==> config.mk <==
export PLATFORM = ihp-sg13g2
export DESIGN_NAME = mem_access_ctrl
export DESIGN_NICKNAME = d
export VERILOG_FILES = /design/src/rtl/mem_pkg.sv /design/src/rtl/mem_req_fifo.sv /design/src/rtl/mem_access_ctrl.sv
export SDC_FILE = /design/constraint.sdc
export NUM_CORES = 1
export LEC_CHECK = 0
export BUFFER_PORTS_ARGS = -buffer_cell sg13g2_buf_2
export CAP_MARGIN = 10
export CELL_PAD_IN_SITES_DETAIL_PLACEMENT = 0
export CELL_PAD_IN_SITES_GLOBAL_PLACEMENT = 1
export CORE_MARGIN = 30
export CORE_UTILIZATION = 50
export CTS_BUF_LIST = sg13g2_buf_8
export CTS_CLUSTER_SIZE = 4
export DETAILED_ROUTE_END_ITERATION = 8
export PLACE_DENSITY_LB_ADDON = 0.08
export SYNTH_ARGS = -nofsm -noshare
export SYNTH_HDL_FRONTEND = slang
export SYNTH_SLANG_ARGS = --single-unit
==> constraint.sdc <==
create_clock -name clk -period 1.5 [get_ports clk]
set_input_delay 0.075 -clock clk [delete_from_list [all_inputs] [get_ports clk]]
set_output_delay 0.075 -clock clk [all_outputs]
set_load 0.01 [all_outputs]
==> src/rtl/mem_pkg.sv <==
// Shared definitions for the memory access controller.
//   MEM_DEPTH / MEM_WIDTH : default word count and data width
//   state_e               : controller FSM states
//   mem_req_t             : queued request record {we, addr, wdata} at default widths
package mem_pkg;

  localparam int unsigned MEM_DEPTH  = 32;
  localparam int unsigned MEM_WIDTH  = 8;
  localparam int unsigned MEM_ADDR_W = $clog2(MEM_DEPTH);

  typedef enum logic [1:0] {
    ST_IDLE,
    ST_RD_WAIT,
    ST_RSP_HOLD
  } state_e;

  typedef struct packed {
    logic                  we;
    logic [MEM_ADDR_W-1:0] addr;
    logic [MEM_WIDTH-1:0]  wdata;
  } mem_req_t;

endpackage

==> src/rtl/mem_req_fifo.sv <==
// Request queue for mem_access_ctrl: synchronous FIFO of request records.
//   clk, rst  : clock, synchronous active-high reset
//   i_push    : write i_din (ignored when full)
//   i_pop     : drop head entry (ignored when empty)
//   o_dout    : head entry (valid when !o_empty)
//   o_full    : QDEPTH entries held
//   o_empty   : no entries held
//   o_count   : number of entries held
// QDEPTH must be a power of two >= 2 so the pointers wrap naturally.
module mem_req_fifo
  import mem_pkg::*;
#(
  parameter int unsigned QDEPTH = 4,
  parameter type         T      = mem_req_t,
  localparam int unsigned PTR_W = $clog2(QDEPTH),
  localparam int unsigned CNT_W = $clog2(QDEPTH) + 1
) (
  input  logic             clk,
  input  logic             rst,
  input  logic             i_push,
  input  T                 i_din,
  input  logic             i_pop,
  output T                 o_dout,
  output logic             o_full,
  output logic             o_empty,
  output logic [CNT_W-1:0] o_count
);

  T                 r_mem [QDEPTH];
  logic [PTR_W-1:0] r_wr_ptr;
  logic [PTR_W-1:0] r_rd_ptr;
  logic [CNT_W-1:0] r_count;
  logic             w_push;
  logic             w_pop;

  assign o_full  = (r_count == CNT_W'(QDEPTH));
  assign o_empty = (r_count == '0);
  assign o_count = r_count;
  assign o_dout  = r_mem[r_rd_ptr];

  // A full queue refuses the push even if the head is popped the same cycle.
  assign w_push = i_push && !o_full;
  assign w_pop  = i_pop && !o_empty;

  always_ff @(posedge clk) begin
    if (rst) begin
      r_wr_ptr <= '0;
      r_rd_ptr <= '0;
      r_count  <= '0;
    end else begin
      if (w_push) r_wr_ptr <= r_wr_ptr + PTR_W'(1);
      if (w_pop)  r_rd_ptr <= r_rd_ptr + PTR_W'(1);
      unique case ({w_push, w_pop})
        2'b10:   r_count <= r_count + CNT_W'(1);
        2'b01:   r_count <= r_count - CNT_W'(1);
        default: r_count <= r_count;
      endcase
    end
  end

  always_ff @(posedge clk) begin
    if (w_push) r_mem[r_wr_ptr] <= i_din;
  end

endmodule

==> src/rtl/mem_access_ctrl.sv <==
// Memory access controller: queues read/write requests and issues them to a
// single-port memory strictly in acceptance order.
//   clk, rst              : clock, synchronous active-high reset
//   req_valid/req_ready   : request handshake; req_we/req_addr/req_wdata payload
//   rsp_valid/rsp_ready   : read response handshake; rsp_rdata payload
//   mem_read/mem_write    : one-cycle memory strobes (never both high)
//   mem_addr/mem_wdata    : memory address/data, held between strobes
//   mem_rdata             : memory read data, valid the cycle after mem_read
//   pend_cnt              : number of queued requests
module mem_access_ctrl
  import mem_pkg::*;
#(
  parameter int unsigned DEPTH  = MEM_DEPTH,
  parameter int unsigned WIDTH  = MEM_WIDTH,
  parameter int unsigned QDEPTH = 4,
  localparam int unsigned ADDR_W = $clog2(DEPTH),
  localparam int unsigned CNT_W  = $clog2(QDEPTH) + 1
) (
  input  logic              clk,
  input  logic              rst,
  input  logic              req_valid,
  output logic              req_ready,
  input  logic              req_we,
  input  logic [ADDR_W-1:0] req_addr,
  input  logic [WIDTH-1:0]  req_wdata,
  output logic              rsp_valid,
  input  logic              rsp_ready,
  output logic [WIDTH-1:0]  rsp_rdata,
  output logic              mem_read,
  output logic              mem_write,
  output logic [ADDR_W-1:0] mem_addr,
  output logic [WIDTH-1:0]  mem_wdata,
  input  logic [WIDTH-1:0]  mem_rdata,
  output logic [CNT_W-1:0]  pend_cnt
);

  typedef struct packed {
    logic              we;
    logic [ADDR_W-1:0] addr;
    logic [WIDTH-1:0]  wdata;
  } req_t;

  state_e            r_state;
  state_e            w_state_nxt;
  logic              r_mem_read;
  logic              r_mem_write;
  logic [ADDR_W-1:0] r_mem_addr;
  logic [WIDTH-1:0]  r_mem_wdata;
  logic              r_rsp_valid;
  logic [WIDTH-1:0]  r_rsp_rdata;

  req_t              w_req;
  req_t              w_head;
  logic              w_full;
  logic              w_empty;
  logic              w_push;
  logic              w_pop;
  logic              w_issue_rd;
  logic              w_issue_wr;
  logic              w_capture;
  logic              w_rsp_done;

  assign w_req     = '{we: req_we, addr: req_addr, wdata: req_wdata};
  assign req_ready = !w_full && !rst;
  assign w_push    = req_valid && req_ready;

  mem_req_fifo #(
    .QDEPTH (QDEPTH),
    .T      (req_t)
  ) u_fifo (
    .clk     (clk),
    .rst     (rst),
    .i_push  (w_push),
    .i_din   (w_req),
    .i_pop   (w_pop),
    .o_dout  (w_head),
    .o_full  (w_full),
    .o_empty (w_empty),
    .o_count (pend_cnt)
  );

  always_ff @(posedge clk) begin
    if (rst) r_state <= ST_IDLE;
    else     r_state <= w_state_nxt;
  end

  // RD_WAIT spans two cycles: the cycle mem_read is high, then the cycle
  // mem_rdata is valid. r_mem_read distinguishes the two without an extra state.
  always_comb begin
    w_state_nxt = r_state;
    unique case (r_state)
      ST_IDLE:     if (!w_empty && !w_head.we) w_state_nxt = ST_RD_WAIT;
      ST_RD_WAIT:  if (!r_mem_read)            w_state_nxt = ST_RSP_HOLD;
      ST_RSP_HOLD: if (rsp_ready)              w_state_nxt = ST_IDLE;
      default:                                 w_state_nxt = ST_IDLE;
    endcase
  end

  always_comb begin
    w_pop      = 1'b0;
    w_issue_rd = 1'b0;
    w_issue_wr = 1'b0;
    w_capture  = 1'b0;
    w_rsp_done = 1'b0;
    unique case (r_state)
      ST_IDLE: begin
        w_pop      = !w_empty;
        w_issue_rd = !w_empty && !w_head.we;
        w_issue_wr = !w_empty && w_head.we;
      end
      ST_RD_WAIT:  w_capture  = !r_mem_read;
      ST_RSP_HOLD: w_rsp_done = rsp_ready;
      default: ;
    endcase
  end

  always_ff @(posedge clk) begin
    if (rst) begin
      r_mem_read  <= 1'b0;
      r_mem_write <= 1'b0;
      r_mem_addr  <= '0;
      r_mem_wdata <= '0;
      r_rsp_valid <= 1'b0;
      r_rsp_rdata <= '0;
    end else begin
      r_mem_read  <= w_issue_rd;
      r_mem_write <= w_issue_wr;
      if (w_pop)      r_mem_addr  <= w_head.addr;
      if (w_issue_wr) r_mem_wdata <= w_head.wdata;
      if (w_capture) begin
        r_rsp_valid <= 1'b1;
        r_rsp_rdata <= mem_rdata;
      end else if (w_rsp_done) begin
        r_rsp_valid <= 1'b0;
      end
    end
  end

  assign mem_read  = r_mem_read;
  assign mem_write = r_mem_write;
  assign mem_addr  = r_mem_addr;
  assign mem_wdata = r_mem_wdata;
  assign rsp_valid = r_rsp_valid;
  assign rsp_rdata = r_rsp_rdata;

endmodule
==> results.txt, run 1 <==
- Buffers from clock root to sink, at most: 2
* Fin util: 61.0%
- Along the worst path, the maximum fanout reaches 8.
* Port Buf Inserts: 53
* Family of cells with the greatest summed delay on the critical path: simple AND/OR/NAND/NOR gates
* Class of the most critical hold timing path: input port to register
- The worst setup path is captured at a register.
- Final Skew: 2.44 ps
- After detailed routing, the number of vias per cell comes to 5.33.
- Maximum number of pins on one net before global-route repair: 17
- CP startpoint kind: register
* Total wirelength of the detailed-routed design: 12,400 um
* Number of well taps: 0
- The count of pins over their slew limit was 0.
* Initial cell density of the core: 50.4%
* Count of buffers added by post-CTS timing repair for setup: 0
- Routability-driven placement finished with a final weighted congestion of 0.504.
- Maximum ir drop on the vdd rail: 12,600 uV
- Data arrival time of the critical path: 1390 ps
* Max frequency: 0.782 GHz
* Number of max-fanout violations in the final report: 1
- Sorting the synthesized cells by area gives the leading types as dfrbpq_1 (60%), mux2_1 (14%), mux4_1 (7.2%).
- The routed design uses 5520 um of Metal3 wire.
- The H-tree was split into 4 levels.
- Counting every instance in the synthesized netlist gives 306.
- Highest cell delay on the worst timing path: 250 ps
* Total routing resource utilization after global routing: 5.15%
- In the synthesized netlist the dominant register cell turns out to be dfrbpq_1.
- Measured along the x axis, the die boundary spans 181 um.
* Top cells by count, synth: dfrbpq_1 (91), mux2_1 (57), nand2_1 (37)
- The via count of the first global-routing pass was 2,710.
- The post-route netlist has 15.8% of its cells at a drive strength greater than 1.
* Outcome: finished with violations
* Fill cell total of the finished layout: 744
- Setup total negative slack on the finished layout was measured at 0 ps.
* Total clock sinks: 91
* Count of standard-cell rows: 32
- Together, buffers and inverters on the worst path number 1.
* Cell area power density: 691 nW/um^2
- Counting distinct cell types in the post-synthesis netlist gives 29.
- Syn Area/Cell: 24.1 um^2
- By startpoint and endpoint, the worst setup path is classified as register to register.
- Sum of overflow across all layers after global routing: 0
- Total Power: 6.17 mW
- The mapped netlist covers 7370 um^2.
- Layout overhead on the synthesized area: 21.2%
- Setup repair after global routing missed its margin: false
- In this run the biggest area consumer among cell types represents 60.5% of the synthesized area.
- After detailed routing, the average wire length per cell comes to 25.7 um.
* Wire length of the first global-routing pass: 18,900 um
- Hold Slack: 18.1 ps
- Io pins: 54
- Max-cap violations in this run came to 0.
- Setup violations remaining at the end of the flow were counted as 0.
- The slowest stage of the critical path is the dfrbpq_1 cell.
- Clock slew at the register clock pins of the worst setup and hold paths: 30 ps
- DRC violations left: 0
* Resize count post-CTS: 0
- Die outline height: 181 um
- Initial antenna violation count: 0
- Once detailed placement completed, the half-perimeter wirelength came to 9750 um.
- Critical path, cell by cell: nor2b_1 -> a21o_2 -> nor3_2 -> buf_1 -> mux2_1
* Metal2 layer wirelength in the final routing: 6800 um
* Nets: 504
- Hold Vio Cnt, Final: 0
- TritonCTS built the clock tree.
* Final cell count without fillers: 481
* Number of hold buffers added after CTS: 0
- DR vias: 2,563
* Clock Root Buffer: buf_8
- Number of buffers inserted during clock tree synthesis: 17
- The detail route stage leaves a number of antenna-violating nets equal to 0.
- For this design the static power due to leakage is 403 nW.
* Placed cell count: 456
* DRT iter0 DRCs: 103
- The first TritonRoute pass finished after 4 iterations.
- For this run, the number of Yosys warnings is 1.
- Worst path required time: 1610 ps
- Min cycle time layout: 1280 ps
- Area enclosed by the die boundary: 32,900 um^2
- Violations in the final reports: fanout limit
- Cell type with the largest total area after synthesis: dfrbpq_1
* Slew @ Worst Pin: 298 ps
- After synthesis the netlist holds a flip-flop and latch count of 91.
- Detail Route Metal4 WL: 39 um
* Final worst-path cycle share: 85.3%
* Max transition margin: 88.1%
- Core ar.: 14,600 um^2
* Register area share after synthesis: 60.5%
- The most common cell in the synthesized netlist is dfrbpq_1.
- Count of inserted antenna diode cells: 0
* Skew-Pair Late Insertion Delay: 230 ps
-- metrics by stage --
stage	worst slack, ps	cell area, um^2
floorplan	387	8030
global placement	223	8460
detailed placement	202	8460
CTS	210	8880
global route	140	8930
finish	220	8930
-- metal layers --
metal | GRT usage [%] | part of all wire (%)
Metal5 | 0 | 0
Metal2 | 12.8 | 55
Metal3 | 8.26 | 45
Metal4 | 0 | 0.32
-- cell type report --
type	count	area (um^2)	area share, %
Timing Repair Buffer	80	713	7.98
Tie cell	91	660	7.39
Inverter	7	38.1	0.427
Sequential cell	91	4460	49.9
Clock buffer	17	401	4.49
Multi-Input combinational cell	190	2630	29.5
Clock inverter	5	27.2	0.305
-- state kept, by name (all words and copies together) (netlist names), named ones only --
name,count
u_fifo.r_mem,56
mem_wdata,8
rsp_rdata,8
mem_addr,5
u_fifo.o_count,3
r_state,2
u_fifo.r_rd_ptr,2
u_fifo.r_wr_ptr,2
mem_read,1
mem_write,1
rsp_valid,1
-- tightest hold or removal path: cells and delay by family --
kind | cells | cell delay [ps]
buffers and inverters | 1 | 60
AOI/OAI and AO/OA | 1 | 50
and+or+nand+nor | 1 | 30
-- path summary, 6_finish.rpt --
check | start | endpoint | slack, ps | depth (start not counted)
max reg2reg | u_fifo.o_count[0] | u_fifo.r_mem[0][9] | 220 | 5
max | u_fifo.o_count[0] | u_fifo.r_mem[0][9] | 220 | 5
min reg2reg | mem_wdata[0] | mem_wdata[0] | 290 | 2
min | mem_rdata[0] | rsp_rdata[0] | 20 | 3
-- placed cells by master (no fill, tap or decap), types with 10 or more instances in the layout --
| cell | Yosys | routed |
|---|---|---|
| mux4_1 | 14 | 14 |
| tiehi | 1 | 91 |
| nand2_1 | 37 | 37 |
| dfrbpq_1 | 91 | 91 |
| buf_2 | 3 | 54 |
| buf_1 | 7 | 22 |
| inv_1 | 7 | 12 |
| mux2_1 | 57 | 57 |
| a21oi_1 | 29 | 29 |
| nand2b_1 | 10 | 10 |
| buf_8 | 6 | 17 |
-- power breakdown --
part	internal, mW	total (mW)	switching [mW]
sequential	3.82	3.96	0.143
combinational	0.461	0.782	0.321
clock	0.835	1.43	0.593
-- logic make-up after synthesis --
group	Yosys count	share of synthesized area (%)
AO/OA/AOI/OAI	40	5.07
XOR/XNOR	3	0.591
buffers and inverters	24	3.69
flip-flops	91	60.5
multiplexers	71	21.3
other	1	0.0984
AND/OR/NAND/NOR	76	8.81
No activity file was read; power rests on OpenSTA's default activity.
==> run 2: changes to the inputs <==
- CORE_MARGIN: 30 -> 20
- PLACE_DENSITY: default -> 0.85
- PLACE_DENSITY_LB_ADDON: 0.08 -> default
==> results.txt, run 2 (synthesis gave the netlist of run 1 again) <==
- The count of pins over their slew limit is 0.
* Number of max-fanout violations in the final report: 1
- Including well taps, the total number of placed cells is 459.
- Final worst-path cycle share: 89.6%
* Setup slack of the worst register-to-register path: 190 ps
- Buffers from clock root to sink, at most: 2
- Power spread over the standard cell area amounts to 690 nW/um^2.
* Count of standard-cell rows: 31
- Worst Reg-to-Reg Cells: 5
* Setup-failing EPs final: 0
- Global routing used 6.24% of the available tracks.
* Leakage: 378 nW
- Class of the most critical hold timing path: input port to register
- Initial cell density of the core: 52.0%
- Clock latency on the worst-skew pair, taken at its later pin, is 220 ps.
- In the routed layout, each cell is associated on average with a via count of 5.44.
- In the routed design, unresolved DRC markers number 0.
- Outcome: finished with violations
* Crit Path Class: input port to register
- Dividing the detail-routed wire length by the instance count gives 23.9 um.
- Adding up every negative setup slack in the final design gives 0 ps.
- The routed layout has 2,622 vias.
* Maximum Capacitance Violations: 0
- Resize count post-CTS: 0
- Routed Antenna Nets: 0
- DRT iter0 DRCs: 96
- Cells fill 63.0% of the core in the end.
* Min cycle time layout: 1340 ps
* Max transition margin: 85.1%
* Number of well taps: 0
- The number of antenna violations at the first check in global routing came to 0.
- Number of detailed-routing iterations run before antenna repair: 4
* Net Sw Power: 1.05 mW
- Layout overhead on the synthesized area: 21.1%
- After global routing the overflow that remains totals 0.
- Total clock sinks: 91
- The placed instances occupy a cell area of 8490 um^2.
* Port Buf Inserts: 53
- Total power for the finished layout comes to 6.16 mW.
* Number of buffers inserted during clock tree synthesis: 17
- Die outline height: 161 um
- The final reports fail on fanout limit.
- DP Wirelength: 8880 um
* Power Internal: 5.11 mW
- Worst hold stages: 3
- Wire length of the first global-routing pass: 18,200 um
- The routed design has 11,500 um of wire.
* Core ar.: 14,200 um^2
* Area enclosed by the die boundary: 26,100 um^2
* Fraction of power spent switching nets: 17.0%
- Clock Root Buffer: buf_8
* Share of total power in sequential cells: 64.2%
* Category of the worst setup path capture point: register
* Data arrival time of the critical path: 1450 ps
* Clock tree from TritonCTS: done
- Routability Congestion: 0.509
- For this run, the post-layout net count is 505.
- Setup repair after global routing left no endpoint under its margin.
- Comb pwr share: 12.7%
- The filler cells instantiated in the layout total 696.
- Max frequency: 0.744 GHz
- The H-tree was split into 4 levels.
* Share of layout cells above drive strength 1: 15.8%
- Count of inserted antenna diode cells: 0
- The top cell types in the final layout, fill and taps aside, are dfrbpq_1 (91), tiehi (91), mux2_1 (57).
- Clock slew at the register clock pins of the worst setup and hold paths: 30 ps
- Of all nets on the critical path, the largest fanout is 6.
- Number of flip-flops in the largest register: 56
- The die is 161 um wide.
- Final Skew: 2.64 ps
- During I/O placement, the number of pins put on the boundary was 54.
* Via count of the first global-routing pass: 2,827
* Slew @ Worst Pin: 372 ps
- Across the VDD grid, the largest voltage drop is 14,400 uV.
- Once layout is complete, the cells apart from fillers number 482.
- For the worst setup path, the data required time is 1610 ps.
- Entering global routing, the biggest net connects 17 pins.
- Total non-filler cell area in the finished layout: 8930 um^2
- STA classifies the critical path startpoint as an input port.
- The share of total power dissipated in the clock network is 23.1%.
* Largest reg by FF count: u_fifo.r_mem
- Once the clock tree was built, the setup fixing pass inserted 0 buffers.
- The hold violation total from the final report is 0.
- Buffers inserted to repair hold after CTS numbered 1.
## run 2: layout make-up
cell class                      instances  area [um^2]  share of cell area, %
Multi-Input combinational cell        190         2630                   29.5
Tie cell                               91          660                   7.40
Clock buffer                           17          401                   4.49
Timing Repair Buffer                   81          711                   7.96
Clock inverter                          5         27.2                  0.305
Sequential cell                        91         4460                   49.9
Inverter                                7         38.1                  0.427
## run 2: critical path: stages
cell and delay [ps]:
dlygate4sd3_1 360, buf_2 100, nand2b_1 100, a21oi_1 160, nand3_1 320, buf_1 190, mux2_1 150
## run 2: through the flow
step | worst slack [ps] | hold slack, ps
2_1_floorplan | 387 | 181
3_3_place_gp | 237 | 227
3_5_place_dp | 204 | 237
4_1_cts | 160 | 5.96
5_1_grt | 83.9 | 11.4
6_report | 156 | 19.4
## run 2: worst paths after layout
check | startpoint | endpoint
setup reg to reg | u_fifo.o_count[2] | u_fifo.r_mem[3][6]
hold reg to reg | rsp_rdata[4] | rsp_rdata[4]
hold / removal | mem_rdata[1] | rsp_rdata[1]
setup / recovery | rst | u_fifo.r_mem[3][6]
## run 2: power groups by stage
stage | Clock (mW) | Sequential [mW] | Combinational [mW]
detailed placement | 0 | 3.99 | 0.786
global route | 1.53 | 3.99 | 0.862
finish | 1.42 | 3.96 | 0.783
floorplan | 0 | 3.96 | 0.592
CTS | 1.46 | 3.96 | 0.794
global placement | 0 | 3.98 | 0.773
## run 2: per-layer routing
metal   vias up  track usage [%]  wire (um)
Metal5        -                0          0
Metal4        0                0        160
Metal3       37             10.3       5370
Metal2     1152             15.3       6010
Metal1     1433                -          -
